==> config.mk <==
export PLATFORM = asap7
export DESIGN_NAME = mem_port_arbiter_flat
export DESIGN_NICKNAME = d
export VERILOG_FILES = /design/src/rtl/mem_port_arbiter_if.sv /design/src/rtl/mem_port_arbiter.sv /design/src/flat_wrapper.sv
export SDC_FILE = /design/constraint.sdc
export NUM_CORES = 1
export LEC_CHECK = 0
export BUFFER_PORTS_ARGS = -buffer_cell BUFx2_ASAP7_75t_R
export CAP_MARGIN = 20
export CORE_ASPECT_RATIO = 2
export CORE_MARGIN = 1.5
export CORE_UTILIZATION = 46
export CORNER = TC
export DETAILED_ROUTE_END_ITERATION = 7
export HOLD_SLACK_MARGIN = 8.0
export PLACE_DENSITY = 0.85
export SYNTH_ARGS = -nofsm -noshare
export SYNTH_HDL_FRONTEND = slang
export SYNTH_SLANG_ARGS = --single-unit
==> constraint.sdc <==
# times in ps, capacitances in fF
create_clock -name clk -period 370 [get_ports clk]
set_input_delay 18.5 -clock clk [delete_from_list [all_inputs] [get_ports clk]]
set_output_delay 18.5 -clock clk [all_outputs]
set_load 2 [all_outputs]
==> src/rtl/mem_port_arbiter_if.sv <==
// ============================================================================
// Module      : mem_port_arbiter_if
// Description : Fetch / data / memory handshake bundle for mem_port_arbiter.
// Revision    : 1.0 - initial release
// ============================================================================
`default_nettype none

interface mem_port_arbiter_if #(
   parameter int XLEN = 32
);
   logic            if_req_valid;
   logic [XLEN-1:0] if_req_addr;
   logic            if_req_ready;
   logic            if_rsp_valid;
   logic [XLEN-1:0] if_rsp_data;

   logic            dm_req_valid;
   logic            dm_req_we;
   logic [XLEN-1:0] dm_req_addr;
   logic [XLEN-1:0] dm_req_wdata;
   logic [3:0]      dm_req_be;
   logic            dm_req_ready;
   logic            dm_rsp_valid;
   logic [XLEN-1:0] dm_rsp_rdata;

   logic            mem_req_valid;
   logic            mem_req_ready;
   logic            mem_we;
   logic [XLEN-1:0] mem_addr;
   logic [XLEN-1:0] mem_wdata;
   logic [3:0]      mem_be;
   logic            mem_rsp_valid;
   logic [XLEN-1:0] mem_rsp_rdata;

   logic            stall_if;
   logic            stall_mem;

   // Arbiter side
   modport slave (
      input  if_req_valid, if_req_addr,
      output if_req_ready, if_rsp_valid, if_rsp_data,
      input  dm_req_valid, dm_req_we, dm_req_addr, dm_req_wdata, dm_req_be,
      output dm_req_ready, dm_rsp_valid, dm_rsp_rdata,
      output mem_req_valid, mem_we, mem_addr, mem_wdata, mem_be,
      input  mem_req_ready, mem_rsp_valid, mem_rsp_rdata,
      output stall_if, stall_mem
   );

   // Pipeline / memory environment side
   modport master (
      output if_req_valid, if_req_addr,
      input  if_req_ready, if_rsp_valid, if_rsp_data,
      output dm_req_valid, dm_req_we, dm_req_addr, dm_req_wdata, dm_req_be,
      input  dm_req_ready, dm_rsp_valid, dm_rsp_rdata,
      input  mem_req_valid, mem_we, mem_addr, mem_wdata, mem_be,
      output mem_req_ready, mem_rsp_valid, mem_rsp_rdata,
      input  stall_if, stall_mem
   );
endinterface

`default_nettype wire

==> src/rtl/mem_port_arbiter.sv <==
// ============================================================================
// Module      : mem_port_arbiter
// Description : Shares one single-ported memory between fetch and data ports,
//               one outstanding transaction, data priority with starvation cap.
// Revision    : 1.0 - initial release
// ============================================================================
`default_nettype none

module mem_port_arbiter #(
   parameter int XLEN         = 32,
   parameter int STARVE_LIMIT = 4
) (
   input  logic               clk,
   input  logic               rst,
   mem_port_arbiter_if.slave  bus
);
   localparam logic [3:0] C_LIMIT = 4'(STARVE_LIMIT);

   typedef enum logic [1:0] {
      S_IDLE = 2'd0,
      S_REQ  = 2'd1,
      S_RSP  = 2'd2
   } state_t;

   state_t          state_q;
   logic            owner_q;      // 1 = data port owns the transaction
   logic            we_q;
   logic [XLEN-1:0] addr_q;
   logic [XLEN-1:0] wdata_q;
   logic [3:0]      be_q;
   logic [3:0]      starve_q;
   logic [3:0]      starve_d;
   logic            mem_req_valid_q;

   logic w_idle;
   logic w_grant_dm;
   logic w_grant_if;
   logic w_rsp_fire;

   assign w_idle     = (state_q == S_IDLE) && !rst;
   assign w_grant_dm = w_idle && bus.dm_req_valid &&
                       !(bus.if_req_valid && (starve_q == C_LIMIT));
   assign w_grant_if = w_idle && bus.if_req_valid && !w_grant_dm;
   assign w_rsp_fire = (state_q == S_RSP) && bus.mem_rsp_valid;

   always_comb begin
      starve_d = starve_q;
      if (w_grant_if) begin
         starve_d = 4'd0;
      end else if (w_grant_dm && bus.if_req_valid && (starve_q < C_LIMIT)) begin
         starve_d = starve_q + 4'd1;
      end
   end

   always_ff @(posedge clk or posedge rst) begin
      if (rst) begin
         state_q         <= S_IDLE;
         owner_q         <= 1'b0;
         we_q            <= 1'b0;
         addr_q          <= '0;
         wdata_q         <= '0;
         be_q            <= 4'd0;
         starve_q        <= 4'd0;
         mem_req_valid_q <= 1'b0;
      end else begin
         starve_q <= starve_d;
         case (state_q)
            S_IDLE: begin
               if (w_grant_dm || w_grant_if) begin
                  owner_q         <= w_grant_dm;
                  we_q            <= w_grant_dm && bus.dm_req_we;
                  addr_q          <= w_grant_dm ? bus.dm_req_addr  : bus.if_req_addr;
                  wdata_q         <= w_grant_dm ? bus.dm_req_wdata : '0;
                  be_q            <= w_grant_dm ? bus.dm_req_be    : 4'hF;
                  mem_req_valid_q <= 1'b1;
                  state_q         <= S_REQ;
               end
            end
            S_REQ: begin
               if (bus.mem_req_ready) begin
                  mem_req_valid_q <= 1'b0;
                  state_q         <= S_RSP;
               end
            end
            S_RSP: begin
               // Stores also wait here: the response doubles as write acknowledge.
               if (bus.mem_rsp_valid) begin
                  state_q <= S_IDLE;
               end
            end
            default: begin
               mem_req_valid_q <= 1'b0;
               state_q         <= S_IDLE;
            end
         endcase
      end
   end

   assign bus.if_req_ready  = w_grant_if;
   assign bus.dm_req_ready  = w_grant_dm;

   assign bus.mem_req_valid = mem_req_valid_q;
   assign bus.mem_we        = we_q;
   assign bus.mem_addr      = addr_q;
   assign bus.mem_wdata     = wdata_q;
   assign bus.mem_be        = be_q;

   assign bus.if_rsp_valid  = w_rsp_fire && !owner_q;
   assign bus.if_rsp_data   = (w_rsp_fire && !owner_q) ? bus.mem_rsp_rdata : '0;
   assign bus.dm_rsp_valid  = w_rsp_fire && owner_q;
   assign bus.dm_rsp_rdata  = (w_rsp_fire && owner_q) ? bus.mem_rsp_rdata : '0;

   assign bus.stall_if  = !rst && bus.if_req_valid &&
                          !(w_grant_if || (w_rsp_fire && !owner_q));
   assign bus.stall_mem = !rst && bus.dm_req_valid &&
                          !(w_grant_dm || (w_rsp_fire && owner_q));

endmodule

`default_nettype wire

==> src/flat_wrapper.sv <==
// flat-port wrapper written by rule: the top's interface ports become plain ports
module mem_port_arbiter_flat 
#(
   parameter int XLEN         = 32,
   parameter int STARVE_LIMIT = 4
)
  (clk, rst, bus_if_req_valid, bus_if_req_addr, bus_if_req_ready, bus_if_rsp_valid, bus_if_rsp_data, bus_dm_req_valid, bus_dm_req_we, bus_dm_req_addr, bus_dm_req_wdata, bus_dm_req_be, bus_dm_req_ready, bus_dm_rsp_valid, bus_dm_rsp_rdata, bus_mem_req_valid, bus_mem_we, bus_mem_addr, bus_mem_wdata, bus_mem_be, bus_mem_req_ready, bus_mem_rsp_valid, bus_mem_rsp_rdata, bus_stall_if, bus_stall_mem);
  mem_port_arbiter_if #(.XLEN(XLEN)) bus_i ();
  input  logic clk;
  input  logic rst;
  input wire logic [$bits(bus_i.if_req_valid)-1:0] bus_if_req_valid;
  input wire logic [$bits(bus_i.if_req_addr)-1:0] bus_if_req_addr;
  output wire logic [$bits(bus_i.if_req_ready)-1:0] bus_if_req_ready;
  output wire logic [$bits(bus_i.if_rsp_valid)-1:0] bus_if_rsp_valid;
  output wire logic [$bits(bus_i.if_rsp_data)-1:0] bus_if_rsp_data;
  input wire logic [$bits(bus_i.dm_req_valid)-1:0] bus_dm_req_valid;
  input wire logic [$bits(bus_i.dm_req_we)-1:0] bus_dm_req_we;
  input wire logic [$bits(bus_i.dm_req_addr)-1:0] bus_dm_req_addr;
  input wire logic [$bits(bus_i.dm_req_wdata)-1:0] bus_dm_req_wdata;
  input wire logic [$bits(bus_i.dm_req_be)-1:0] bus_dm_req_be;
  output wire logic [$bits(bus_i.dm_req_ready)-1:0] bus_dm_req_ready;
  output wire logic [$bits(bus_i.dm_rsp_valid)-1:0] bus_dm_rsp_valid;
  output wire logic [$bits(bus_i.dm_rsp_rdata)-1:0] bus_dm_rsp_rdata;
  output wire logic [$bits(bus_i.mem_req_valid)-1:0] bus_mem_req_valid;
  output wire logic [$bits(bus_i.mem_we)-1:0] bus_mem_we;
  output wire logic [$bits(bus_i.mem_addr)-1:0] bus_mem_addr;
  output wire logic [$bits(bus_i.mem_wdata)-1:0] bus_mem_wdata;
  output wire logic [$bits(bus_i.mem_be)-1:0] bus_mem_be;
  input wire logic [$bits(bus_i.mem_req_ready)-1:0] bus_mem_req_ready;
  input wire logic [$bits(bus_i.mem_rsp_valid)-1:0] bus_mem_rsp_valid;
  input wire logic [$bits(bus_i.mem_rsp_rdata)-1:0] bus_mem_rsp_rdata;
  output wire logic [$bits(bus_i.stall_if)-1:0] bus_stall_if;
  output wire logic [$bits(bus_i.stall_mem)-1:0] bus_stall_mem;
  assign bus_i.if_req_valid = bus_if_req_valid;
  assign bus_i.if_req_addr = bus_if_req_addr;
  assign bus_if_req_ready = bus_i.if_req_ready;
  assign bus_if_rsp_valid = bus_i.if_rsp_valid;
  assign bus_if_rsp_data = bus_i.if_rsp_data;
  assign bus_i.dm_req_valid = bus_dm_req_valid;
  assign bus_i.dm_req_we = bus_dm_req_we;
  assign bus_i.dm_req_addr = bus_dm_req_addr;
  assign bus_i.dm_req_wdata = bus_dm_req_wdata;
  assign bus_i.dm_req_be = bus_dm_req_be;
  assign bus_dm_req_ready = bus_i.dm_req_ready;
  assign bus_dm_rsp_valid = bus_i.dm_rsp_valid;
  assign bus_dm_rsp_rdata = bus_i.dm_rsp_rdata;
  assign bus_mem_req_valid = bus_i.mem_req_valid;
  assign bus_mem_we = bus_i.mem_we;
  assign bus_mem_addr = bus_i.mem_addr;
  assign bus_mem_wdata = bus_i.mem_wdata;
  assign bus_mem_be = bus_i.mem_be;
  assign bus_i.mem_req_ready = bus_mem_req_ready;
  assign bus_i.mem_rsp_valid = bus_mem_rsp_valid;
  assign bus_i.mem_rsp_rdata = bus_mem_rsp_rdata;
  assign bus_stall_if = bus_i.stall_if;
  assign bus_stall_mem = bus_i.stall_mem;
  mem_port_arbiter #(.XLEN(XLEN), .STARVE_LIMIT(STARVE_LIMIT)) u_core (.clk(clk), .rst(rst), .bus(bus_i));
endmodule
; Word level (Yosys, flattened, before mapping)
; Cells that the tools add are included.
; Widths: inputs -> output; s select.
[totals]
out_inout_bits = 140
memories = 0
mem_bits_rw = 0
register_bits = 77
word_cells = 61
latch_bits = 0
in_bits = 139
rom_bits = 0
[op_classes]
reduce_logical = 30
n_addsub = 1
eq_ne = 6
div = 0
mux = 14
mul = 0
n_bitwise = 1
order_cmp = 1
shifts = 0
[op_table]
columns = operator, count
row1 = $mux 32, 4
row2 = $logic_and 1x1->1, 16
row3 = $mux 4, 3
row4 = $logic_not 1->1, 6
row5 = $mux 2, 3
row6 = $ne 2x2->1 const B, 3
row7 = $pmux 2 s3, 1
row8 = $reduce_and 3->1, 2
row9 = $add 4x1->4 const B, 1
row10 = $eq 4x3->1 const B, 1
row11 = $lt 4x3->1 const B, 1
row12 = $logic_or 1x1->1, 3
row13 = $pmux 1 s3, 1
row14 = $eq 2x1->1 const B, 1
row15 = $eq 2x2->1 const B, 1
row16 = $logic_not 2->1, 1
row17 = $mux 1, 2
row18 = $reduce_and 2->1, 1
row19 = $reduce_bool 2->1, 1
row20 = $not 1->1, 1

; Longest topological paths before layout
; Gate-level depths: netlist (run 1).
[logic_depth]
depth_word = 9
depth_mapped = 7

; Worst setup path before layout (run 1)
; OpenSTA, ideal clock, no wires.
[synth_timing]
kind = input -> register
startpoint = in rst
endpoint = reg u_core.addr_q[10] (netlist: u_core.bus.mem_addr[10])
arrival_ps = 294.7
path_stages = 5
setup_time_ps = 18.8
required_ps = 351.2
path_slack_ps = 56.5
path_cell_list = INVx1 -> BUFx2 -> AND4x1 -> AO221x1 -> OA21x2
[synth_between]
elab_chain_cells = 8
word_cells_on_any_way = 10
classes_between = mux: 1 / reduce/logical: 9
[synth_lines]
columns = element, line
row1 = "start, declared", flat_wrapper.sv:10  ; input logic rst;
row2 = $logic_not 1->1 (*), mem_port_arbiter.sv:40  ; assign w_idle = (state_q == S_IDLE) && !rst;
row3 = $logic_and 1x1->1 (*), mem_port_arbiter.sv:40
row4 = $logic_and 1x1->1 (2 in a row), mem_port_arbiter.sv:41  ; assign w_grant_dm = w_idle && bus.dm_req_valid &&
row5 = $logic_not 1->1, mem_port_arbiter.sv:43  ; assign w_grant_if = w_idle && bus.if_req_valid && !w_grant_dm;
row6 = $logic_and 1x1->1, mem_port_arbiter.sv:43
row7 = $logic_or 1x1->1, mem_port_arbiter.sv:69  ; if (w_grant_dm || w_grant_if) begin
row8 = $reduce_and 2->1 (no line), n/a
row9 = "end signal, assigned", mem_port_arbiter.sv:72  ; addr_q <= w_grant_dm ? bus.dm_req_addr : bus.if_req_addr;
row10 = "end, declared", mem_port_arbiter.sv:28  ; logic [XLEN-1:0] addr_q;
; Mark *: on every way between the ends. The rest lies on a longest branch, timed or not.
; A chain may end at the register's enable or synchronous reset.

; Final worst setup path (run 1)
[layout_timing]
startpoint = reg u_core.state_q[1]
endpoint = out bus_if_rsp_data[7]
[layout_between]
elab_chain_cells = 4
[layout_lines]
columns = element, line
row1 = "start, declared", mem_port_arbiter.sv:25  ; state_t state_q;
row2 = "start signal, assigned", mem_port_arbiter.sv:57  ; state_q <= S_IDLE;
row3 = "start signal, assigned", mem_port_arbiter.sv:76  ; state_q <= S_REQ;
row4 = "start signal, assigned", mem_port_arbiter.sv:82  ; state_q <= S_RSP;
row5 = $eq 2x2->1, mem_port_arbiter.sv:44  ; assign w_rsp_fire = (state_q == S_RSP) && bus.mem_rsp_valid;
row6 = $logic_and 1x1->1, mem_port_arbiter.sv:44
row7 = $logic_and 1x1->1, mem_port_arbiter.sv:109  ; assign bus.if_rsp_data = (w_rsp_fire && !owner_q) ? bus.mem_rsp_rdata : '0;
row8 = $mux 32, mem_port_arbiter.sv:109
row9 = "end, declared", flat_wrapper.sv:15  ; output wire logic [$bits(bus_i.if_rsp_data)-1:0] bus_if_rsp_data;
; No other way between the ends.

==> summary.md, run 1 <==
| Metric | Value |
|---|---|
| Status | `complete, no violations` |
| WL M4 | `332 µm` |
| Slowest stage delay, CP | `75 ps` |
| Syn avg cell area | `0.1397 µm²` |
| CTS root buffer | `BUFx4` |
| Largest family of logic cells by synthesized area | `compound AO/OA/AOI/OAI gates` |
| Total Wirelength | `2337 µm` |
| CP max FO | `20` |
| FF+latch count, synth | `77` |
| Worst setup margin | `12.42 ps` |
| Chip height | `19.25 µm` |
| Max_slew headroom | `0.5348` |
| VDD IR max | `4137 µV` |
| CORE AREA | `129.0 µm²` |
| I/O pins | `279` |
| Compound-cell area share of the yosys netlist | `0.2105` |
| Worst Max-Slew Pin Slew | `148.9 ps` |
| Worst setup EP type | `output port` |
| Row Count | `59` |
| Vias in the first global route | `6652` |
| Overall overflow remaining after global route | `0` |
| Mapped Area | `60.76 µm²` |
| Most common cell after layout, fill and taps aside | `BUFx2` |
| Simple-Gate Fraction of Synth Area | `0.1929` |
| Synthesis Warnings | `1` |
| Area growth syn-to-layout | `68.92%` |
| P per Cell Area | `13550 nW/µm²` |
| CTS tree | `built` |
| Post-DRT Antenna Nets | `0` |
| Largest net degree at the start of global routing | `67` |
| Final GP Congestion | `0.5595` |
| # Max-Cap Violations | `0` |
| Slew Limit Fails | `0` |
| Slowest-stage cell, CP | `AND4x1` |
| Clock Latency Late Sink | `63 ps` |
| Crit path DAT | `339 ps` |
| Pre-antenna DRT Iters | `4` |
| DRC | `0` |
| WS Path Type | `reg2out` |
| Fmax | `2.797 GHz` |
| CP Data Required Time | `352 ps` |
| First-pass GRT wire length | `3407 µm` |
| Hold slack final | `10.23 ps` |
| Startpoint Class | `flip-flop` |
| Worst hold path type | `in2reg` |
| Clock buffer depth | `2` |
| WL/cell | `2.130 µm` |
| Starting Density | `0.4708` |
| Fin. Hold Viols | `0` |
| Num Clock Sinks | `77` |
| Setup violators final | `0` |
| M2 WL | `638 µm` |
| XOR/XNOR Fraction of Synth Area | `0.002640` |
| Fraction of layout cells with a size suffix above 1 | `0.6343` |
| Pleak | `81.15 nW` |
| Total CTS buffers | `9` |
| # nets final | `1114` |
| Clock-pin slew on the worst setup and hold paths | `26 ps` |
| Final Skew | `3.659 ps` |
| Clock period minus worst slack | `357.6 ps` |
| Post-Syn Instances | `435` |
| Seq/Total Area, Yosys | `0.4804` |
| Final period utilization | `0.9664` |
| Pre-CTS WS | `53.37 ps` |
| N_diodes | `0` |
| Adder-Cell Fraction of Synth Area | `0` |
| CP cell instances | `BUFx3 > INVx1 > AND4x1 > BUFx6f > AND2x2 > BUFx2` |
| Routed via count | `6891` |
| Routed wl M3 | `1195 µm` |
| Gr usage total | `0.1249` |
| DR vias/cell | `6.282` |
| Die ar. | `214.2 µm²` |
| Count of cell types in the netlist | `26` |
| Commonest cells after routing, fill and taps aside | `BUFx2, INVx1, DFFASRHQNx1, TIEHIx1, AND2x2` |
| Die width | `11.13 µm` |
| DPL Wire Length | `1596 µm` |
| Initial drt markers | `182` |
| H-tree depth | `3` |
| Count of input and output buffers | `278` |
==> synthesized netlist by cell type, drive strengths merged <==
cell,count,share of area
BUF,41,0.054
NAND3,1,0.0026
AND4,35,0.059
AOI22,1,0.0024
OR3,4,0.0058
NOR2,1,0.0014
NAND2,7,0.011
OA21,37,0.062
AND2,67,0.096
OR4,1,0.0017
INV,82,0.059
XNOR2,1,0.0026
OR2,2,0.0029
OR5,1,0.0019
AO21,3,0.0043
AO32,33,0.063
AND3,7,0.010
OAI21,2,0.0038
DFFASRHQN,77,0.48
TIEHI,1,0.00072
AO221,31,0.074
==> worst max-delay path: cells and delay by family (launching register included) <==
kind / cells / cell delay (ps)
AND/OR/NAND/NOR: 2 / 101
buffers and inverters: 4 / 108
flip-flops: 1 / 64
==> cells by family (layout without fill, tap and decap cells) <==
group,Yosys count,in the layout
other,1,77
xor gates and xnor gates,1,1
buffers and inverters,123,591
DFF,77,77
and+or+nand+nor,126,126
AOI/OAI and AO/OA,107,107
==> worst paths after layout <==
kind | from | end | slack [ps] | depth (start not counted)
setup / recovery | u_core.state_q[1]$_DFFE_PP0P_ | bus_if_rsp_data[7] | 12 | 6
hold / removal | bus_dm_req_wdata[8] | u_core.bus.mem_wdata[8]$_DFFE_PP0P_ | 10 | 4
max in group asynchronous | rst | u_core.starve_q[3]$_DFFE_PP0P_ | 280 | 5
min in group asynchronous | rst | u_core.owner_q$_DFFE_PP0P_ | 24 | 5
setup reg to reg | u_core.starve_q[0]$_DFFE_PP0P_ | u_core.bus.mem_be[1]$_DFFE_PP0P_ | 45 | 6
hold reg to reg | u_core.bus.mem_req_valid$_DFFE_PP0P_ | u_core.bus.mem_req_valid$_DFFE_PP0P_ | 56 | 1
==> registers in the layout, summed over array words and instances (netlist names) <==
| signal | cells |
|---|---|
| u_core.bus.mem_addr | 32 |
| u_core.bus.mem_be | 4 |
| u_core.bus.mem_req_valid | 1 |
| u_core.bus.mem_wdata | 32 |
| u_core.bus.mem_we | 1 |
| u_core.owner_q | 1 |
| u_core.starve_q | 4 |
| u_core.state_q | 2 |
==> layer usage <==
| metal | GRT usage | part of all wire |
|---|---|---|
| M2 | 0.2216 | 0.27 |
| M3 | 0.2785 | 0.51 |
| M4 | 0.04800 | 0.14 |
| M5 | 0.05836 | 0.073 |
| M6 | 0 | 0 |
| M7 | 0 | 0 |
==> where the power goes <==
| part | switching (mW) | internal, mW | total [mW] |
|---|---|---|---|
| Clock | 0.0854 | 0.0722 | 0.158 |
| Sequential | 0.0463 | 0.416 | 0.462 |
| Combinational | 0.373 | 0.397 | 0.770 |
==> per-stage QoR <==
| stage | setup TNS (ps) | power, mW | cells | utilization | cell area (µm²) |
|---|---|---|---|---|---|
| 6_report | 0 | 1.390 | 1097 | 0.7954 | 102.6 |
| 5_1_grt | -11.59 | 1.432 | 1097 | 0.7954 | 102.6 |
| 4_1_cts | 0 | 1.366 | 1074 | 0.7809 | 100.8 |
| 3_5_place_dp | 0 | 1.117 | 878 | 0.6649 | 85.79 |
| 3_3_place_gp | 0 | 1.105 | 878 | 0.6649 | 85.79 |
| 2_1_floorplan | 0 | 0.8993 | 511 | - | 64.08 |
==> final cells by class <==
| type | instances | area (µm²) |
|---|---|---|
| Timing Repair Buffer | 494 | 36.70 |
| Sequential cell | 77 | 29.19 |
| Fill cell | 598 | 26.40 |
| Multi-Input combinational cell | 234 | 24.68 |
| Inverter | 82 | 3.630 |
| Tap cell | 118 | 3.441 |
| Tie cell | 77 | 3.368 |
| Clock buffer | 12 | 1.400 |
| Clock inverter | 3 | 0.2187 |
==> repair_timing <==
item / CTS / global route
gates cloned: 0 / 2
resized for setup: 5 / 4
setup endpoints to repair: 2 / 5
pin swaps: 0 / 2
hold buffers: 180 / 19
hold endpoints to repair: 82 / 17
setup buffers: 1 / 2
(Power assumes the default switching activity.)
==> run 2: changes to the inputs <==
ABC_AREA = 1   (was default)
CORE_UTILIZATION = 48   (was 46)
==> summary.md, run 2 <==
| Metric | Value |
|---|---|
| Asr flop ratio synth | `1.000` |
| Vias in the first global route | `7224` |
| Num Clock Sinks | `77` |
| Commonest cells after routing, fill and taps aside | `BUFx2, INVx1, NOR2x1, DFFASRHQNx1, TIEHIx1` |
| Fin. Hold Viols | `0` |
| FILL cells | `613` |
| CP max FO | `14` |
| Fin cells | `1282` |
| Final Skew | `5.005 ps` |
| Worst hold path type | `in2reg` |
| CTS root buffer | `BUFx4` |
| Post-Syn Instances | `566` |
| Fmax | `2.787 GHz` |
| Count of cell types in the netlist | `22` |
| Area growth syn-to-layout | `63.39%` |
| Routed via count | `7367` |
| Yosys top cell by area | `DFFASRHQNx1` |
| Top-count cell post-synth | `INVx1` |
| R2R Path End | `u_core.bus.mem_addr[26]$_DFFE_PP0P_` |
| Total CTS buffers | `9` |
| Clock period minus worst slack | `358.9 ps` |
| # nets final | `1290` |
| Mapped Area | `71.85 µm²` |
| Synth top area cells | `DFFASRHQNx1, NAND3x1, NOR2x1` |
| Seq/Total Area, Yosys | `0.4063` |
| VDD IR max | `6918 µV` |
| Clock buffer depth | `2` |
| Pre-antenna DRT Iters | `4` |
| DPL Wire Length | `1640 µm` |
| WL/cell | `1.966 µm` |
| Gr usage total | `0.1239` |
| First-pass GRT wire length | `3724 µm` |
| DR vias/cell | `5.746` |
| FF+latch count, synth | `77` |
| Pleak | `87.39 nW` |
| Syn avg cell area | `0.1269 µm²` |
| Final period utilization | `0.9699` |
| Area share of the largest cell type after synthesis | `0.4062` |
| Largest net degree at the start of global routing | `78` |
| N_diodes | `0` |
| Post-DRT Antenna Nets | `0` |
| Slew Limit Fails | `0` |
| Initial drt markers | `148` |
| Total Wirelength | `2521 µm` |
| Clock-pin slew on the worst setup and hold paths | `24 ps` |
| Synthesis Warnings | `1` |
| Die ar. | `236.5 µm²` |
| Worst reg2reg path depth | `7` |
| # Max-Cap Violations | `0` |
| Die width | `11.65 µm` |
| Post-Place Cells | `1023` |
| Row Count | `63` |
| Crit path DAT | `340 ps` |
| Most instantiated cells after synthesis | `INVx1, NOR2x1, DFFASRHQNx1` |
| Starting Density | `0.4920` |
| Hold Path Stages | `5` |
| Hold Crit Endpoint | `u_core.bus.mem_addr[14]$_DFFE_PP0P_` |
| Worst setup EP type | `output port` |
| Max_slew headroom | `0.5203` |
| Final Power | `1.543 mW` |
| Status | `complete, no violations` |
| I/O pins | `279` |
| Reg2reg start | `u_core.state_q[0]$_DFFE_PP0P_` |
| Count of input and output buffers | `278` |
| Clock Latency Late Sink | `65 ps` |
| CTS tree | `built` |
| Most common cell after layout, fill and taps aside | `BUFx2` |
| Final GP Congestion | `0.5491` |
| Chip height | `20.30 µm` |
| WS Path Type | `reg2out` |
| DRC | `0` |
| R2R Setup Slk | `56 ps` |
| Ys flop type | `DFFASRHQNx1` |
| CP Data Required Time | `352 ps` |
| CORE AREA | `146.0 µm²` |
| Overall overflow remaining after global route | `0` |
| Setup violators final | `0` |
| P per Cell Area | `13150 nW/µm²` |
| Fraction of layout cells with a size suffix above 1 | `0.4862` |
| Worst Max-Slew Pin Slew | `153.5 ps` |
| Startpoint Class | `flip-flop` |
| Hold path start | `bus_if_req_addr[14]` |
| H-tree depth | `3` |
==> run 2: cell types whose count changed in the layout (fill, tap and decap cells not counted), sizes merged, moves of 37 or more <==
cell and delta:
NAND2 +70, AND2 -65, NAND3 +64, INV +37, NOR2 +105, BUF +38
==> run 2: critical path, stage by stage (launching register included) <==
cell         delay [ps]
DFFASRHQNx1          72
NAND2x1              32
INVx1                58
AND2x2               43
OAI21x1              16
AND3x1               32
BUFx2                23
==> run 2: cell families (layout without fill, tap and decap cells) <==
logic type | Yosys count | after routing | synth area share
buffers and inverters | 152 | 666 | 0.1100
DFF | 77 | 77 | 0.4063
and+or+nand+nor | 290 | 290 | 0.4233
AOI/OAI and AO/OA | 46 | 46 | 0.05986
other | 1 | 77 | 0.0006088
==> run 2: layer usage <==
layer	share of wire	vias to the layer above	track usage	wire length, µm
M7	0	-	0	0
M1	-	2793	-	-
M3	0.52	652	0.2750	1300
M2	0.27	3740	0.2161	683
M5	0.094	0	0.07230	236
M6	0	0	0	0
M4	0.12	182	0.03777	300
==> run 2: cell type report <==
class | count | area [µm²] | area share
inverters | 118 | 5.205 | 0.04434
flip-flops and latches | 77 | 29.19 | 0.2486
multi-input cells | 336 | 34.72 | 0.2957
clock buffers | 12 | 1.473 | 0.01254
clock inverters | 4 | 0.3499 | 0.002981
repair buffers | 532 | 39.42 | 0.3358
well taps | 126 | 3.674 | 0.03130
tie cells | 77 | 3.368 | 0.02869
==> run 2: how the worst max path moves through the flow <==
stage                                              from                                  end  slack (ps)  cells past startpoint
after floorplan                                     rst  u_core.bus.mem_addr[10]$_DFFE_PP0P_          41                      8
after global placement    u_core.state_q[0]$_DFFE_PP0P_                        bus_stall_mem          67                      6
after detailed placement  u_core.state_q[0]$_DFFE_PP0P_                        bus_stall_mem          65                      6
after CTS                 u_core.state_q[0]$_DFFE_PP0P_                        bus_stall_mem         0.9                      6
after global routing      u_core.state_q[0]$_DFFE_PP0P_                         bus_stall_if          -3                      6
final                     u_core.state_q[0]$_DFFE_PP0P_                         bus_stall_if          11                      6
==> run 2: timing repair <==
action,in CTS,in global routing
endpoints found under the setup margin,1,3
gates cloned,0,0
endpoints found under the hold margin,149,60
setup buffers,0,1
hold buffers,210,32
resized for setup,1,2
==> run 2: report_power, final <==
part	internal, mW	switching, mW
registers	0.408	0.0712
logic	0.428	0.467
clock network	0.0783	0.0914
total	0.914	0.629
==> run 2: through the flow <==
step           hold WS, ps  TNS, ps    util  cell area [µm²]  setup slack [ps]
6_report             11.26        0  0.8038            117.4             11.14
5_1_grt              10.08   -2.788  0.8038            117.4            -2.788
4_1_cts            -0.9596        0  0.7870            114.9            0.9133
3_5_place_dp         42.33        0  0.6696            97.79             64.73
3_3_place_gp         42.08        0  0.6696            97.79             67.01
2_1_floorplan        25.65        0       -            75.17             40.50
==> run 3: changes to the inputs <==
BUFFER_PORTS_ARGS = -buffer_cell BUFx3_ASAP7_75t_R   (was -buffer_cell BUFx2_ASAP7_75t_R)
REMOVE_ABC_BUFFERS = 1   (was default)
==> summary.md, run 3 (synthesis results as in run 2) <==
| Metric | Value |
|---|---|
| Initial drt markers | `169` |
| Final GP Congestion | `0.5549` |
| Starting Density | `0.4920` |
| Clock Latency Late Sink | `67 ps` |
| Fraction of layout cells with a size suffix above 1 | `0.4962` |
| P per Cell Area | `13210 nW/µm²` |
| Final Skew | `6.617 ps` |
| Pre-antenna DRT Iters | `4` |
| CP Data Required Time | `352 ps` |
| H-tree depth | `3` |
| Clock buffer depth | `2` |
| Hold slack final | `7.346 ps` |
| # Max-Cap Violations | `0` |
| CTS root buffer | `BUFx4` |
| CTS tree | `built` |
| # nets final | `1311` |
| Pleak | `102.1 nW` |
| WL/cell | `2.160 µm` |
| Die ar. | `236.5 µm²` |
| DR vias/cell | `5.990` |
| Finished Cell Area | `123.2 µm²` |
| Count of input and output buffers | `278` |
| Total Wirelength | `2815 µm` |
| Reg2reg start | `u_core.starve_q[1]$_DFFE_PP0P_` |
| Largest net degree at the start of global routing | `78` |
| Gr usage total | `0.1318` |
| CORE AREA | `146.0 µm²` |
| CP cell instances | `NAND2x1 > NOR2x2 > BUFx6f > INVx1 > OAI21x1 > AND3x1 > BUFx3` |
| Worst Setup EP | `bus_stall_if` |
| Startpoint Class | `flip-flop` |
| Final period utilization | `0.9756` |
| Commonest cells after routing, fill and taps aside | `BUFx3, BUFx2, INVx1, NOR2x1` |
| Post-layout util | `0.8439` |
| Routed via count | `7805` |
| DPL Wire Length | `1709 µm` |
| Num Clock Sinks | `77` |
| Setup violators final | `0` |
| CP startpoint | `u_core.state_q[0]$_DFFE_PP0P_` |
| DRC | `0` |
| R2R Path End | `u_core.bus.mem_addr[5]$_DFFE_PP0P_` |
| Chip height | `20.30 µm` |
| R2R Setup Slk | `51 ps` |
| CP max FO | `36` |
| Worst Max-Slew Pin Slew | `151.6 ps` |
| FILL cells | `563` |
| Fin. Hold Viols | `0` |
| Slew Limit Fails | `0` |
| Worst setup EP type | `output port` |
| Placed Area | `102.2 µm²` |
| Slowest stage delay, CP | `78 ps` |
| Multi-input gate area | `34.73 µm²` |
| VDD IR max | `4393 µV` |
| Row Count | `63` |
| Clock period minus worst slack | `361.0 ps` |
| Reg area | `29.19 µm²` |
| Slowest-stage cell, CP | `DFFASRHQNx1` |
| I/O pins | `279` |
| Setup TNS | `0 ps` |
| Max_slew headroom | `0.5262` |
| Vias in the first global route | `7385` |
| Clock-pin slew on the worst setup and hold paths | `33 ps` |
| Worst reg2reg path depth | `8` |
| Area growth syn-to-layout | `71.53%` |
| N_diodes | `0` |
| WS Path Type | `reg2out` |
| Crit path DAT | `342 ps` |
| Post-DRT Antenna Nets | `0` |
| First-pass GRT wire length | `3938 µm` |
| Worst hold path type | `in2reg` |
| Status | `complete, no violations` |
| Die width | `11.65 µm` |
| Overall overflow remaining after global route | `0` |
| Most common cell after layout, fill and taps aside | `BUFx3` |
| Total CTS buffers | `9` |
| Fmax | `2.770 GHz` |
==> run 3: worst min-delay path by stage <==
stage / cells after the start / start / end / slack (ps)
floorplan: 1 / bus_dm_req_wdata[0] / u_core.bus.mem_wdata[0]$_DFFE_PP0P_ / 26
global placement: 2 / bus_dm_req_wdata[13] / u_core.bus.mem_wdata[13]$_DFFE_PP0P_ / 41
detailed placement: 2 / bus_dm_req_wdata[8] / u_core.bus.mem_wdata[8]$_DFFE_PP0P_ / 41
CTS: 3 / bus_dm_req_addr[16] / u_core.bus.mem_addr[16]$_DFFE_PP0P_ / -26
global route: 5 / bus_if_req_valid / u_core.starve_q[2]$_DFFE_PP0P_ / 9
finish: 5 / bus_if_req_valid / u_core.starve_q[2]$_DFFE_PP0P_ / 7
==> run 3: what timing repair did <==
action / CTS / global route
setup buffers: 0 / 0
hold buffers: 209 / 52
hold endpoints to repair: 150 / 93
endpoints found under the setup margin: 0 / 17
resized for setup: 0 / 1
==> run 3: worst max-delay path: cells and delay by family (launching register included) <==
| family | cells | cell delay, ps |
|---|---|---|
| AND/OR/NAND/NOR | 3 | 79 |
| flip-flops | 1 | 78 |
| buffers and inverters | 3 | 77 |
| AO/OA/AOI/OAI | 1 | 31 |
==> run 3: where the power goes <==
| group | internal, mW | total [mW] | switching [mW] |
|---|---|---|---|
| registers | 0.408 | 0.484 | 0.0762 |
| clock network | 0.0599 | 0.173 | 0.113 |
| logic | 0.486 | 0.971 | 0.485 |
==> run 3: stage by stage <==
step	setup slack (ps)	instances	power [mW]
floorplan	-224.7	608	0.9674
global placement	81.18	1026	1.261
detailed placement	80.68	1026	1.269
CTS	5.451	1251	1.569
global route	-1.891	1303	1.675
finish	9.041	1303	1.628
==> run 3: metal layers <==
| layer | GRT usage | wire, µm | share of wire |
|---|---|---|---|
| M2 | 0.2225 | 707 | 0.25 |
| M3 | 0.2934 | 1473 | 0.52 |
| M4 | 0.04519 | 326 | 0.12 |
| M5 | 0.07911 | 307 | 0.11 |
| M6 | 0 | 0 | 0 |
| M7 | 0 | 0 | 0 |
==> run 3: final cells by class <==
cell class	instances	area share
flip-flops and latches	77	0.2368
multi-input cells	336	0.2818
tie cells	77	0.02733
clock inverters	7	0.009109
inverters	118	0.04223
well taps	126	0.02981
repair buffers	553	0.3654
clock buffers	9	0.007453
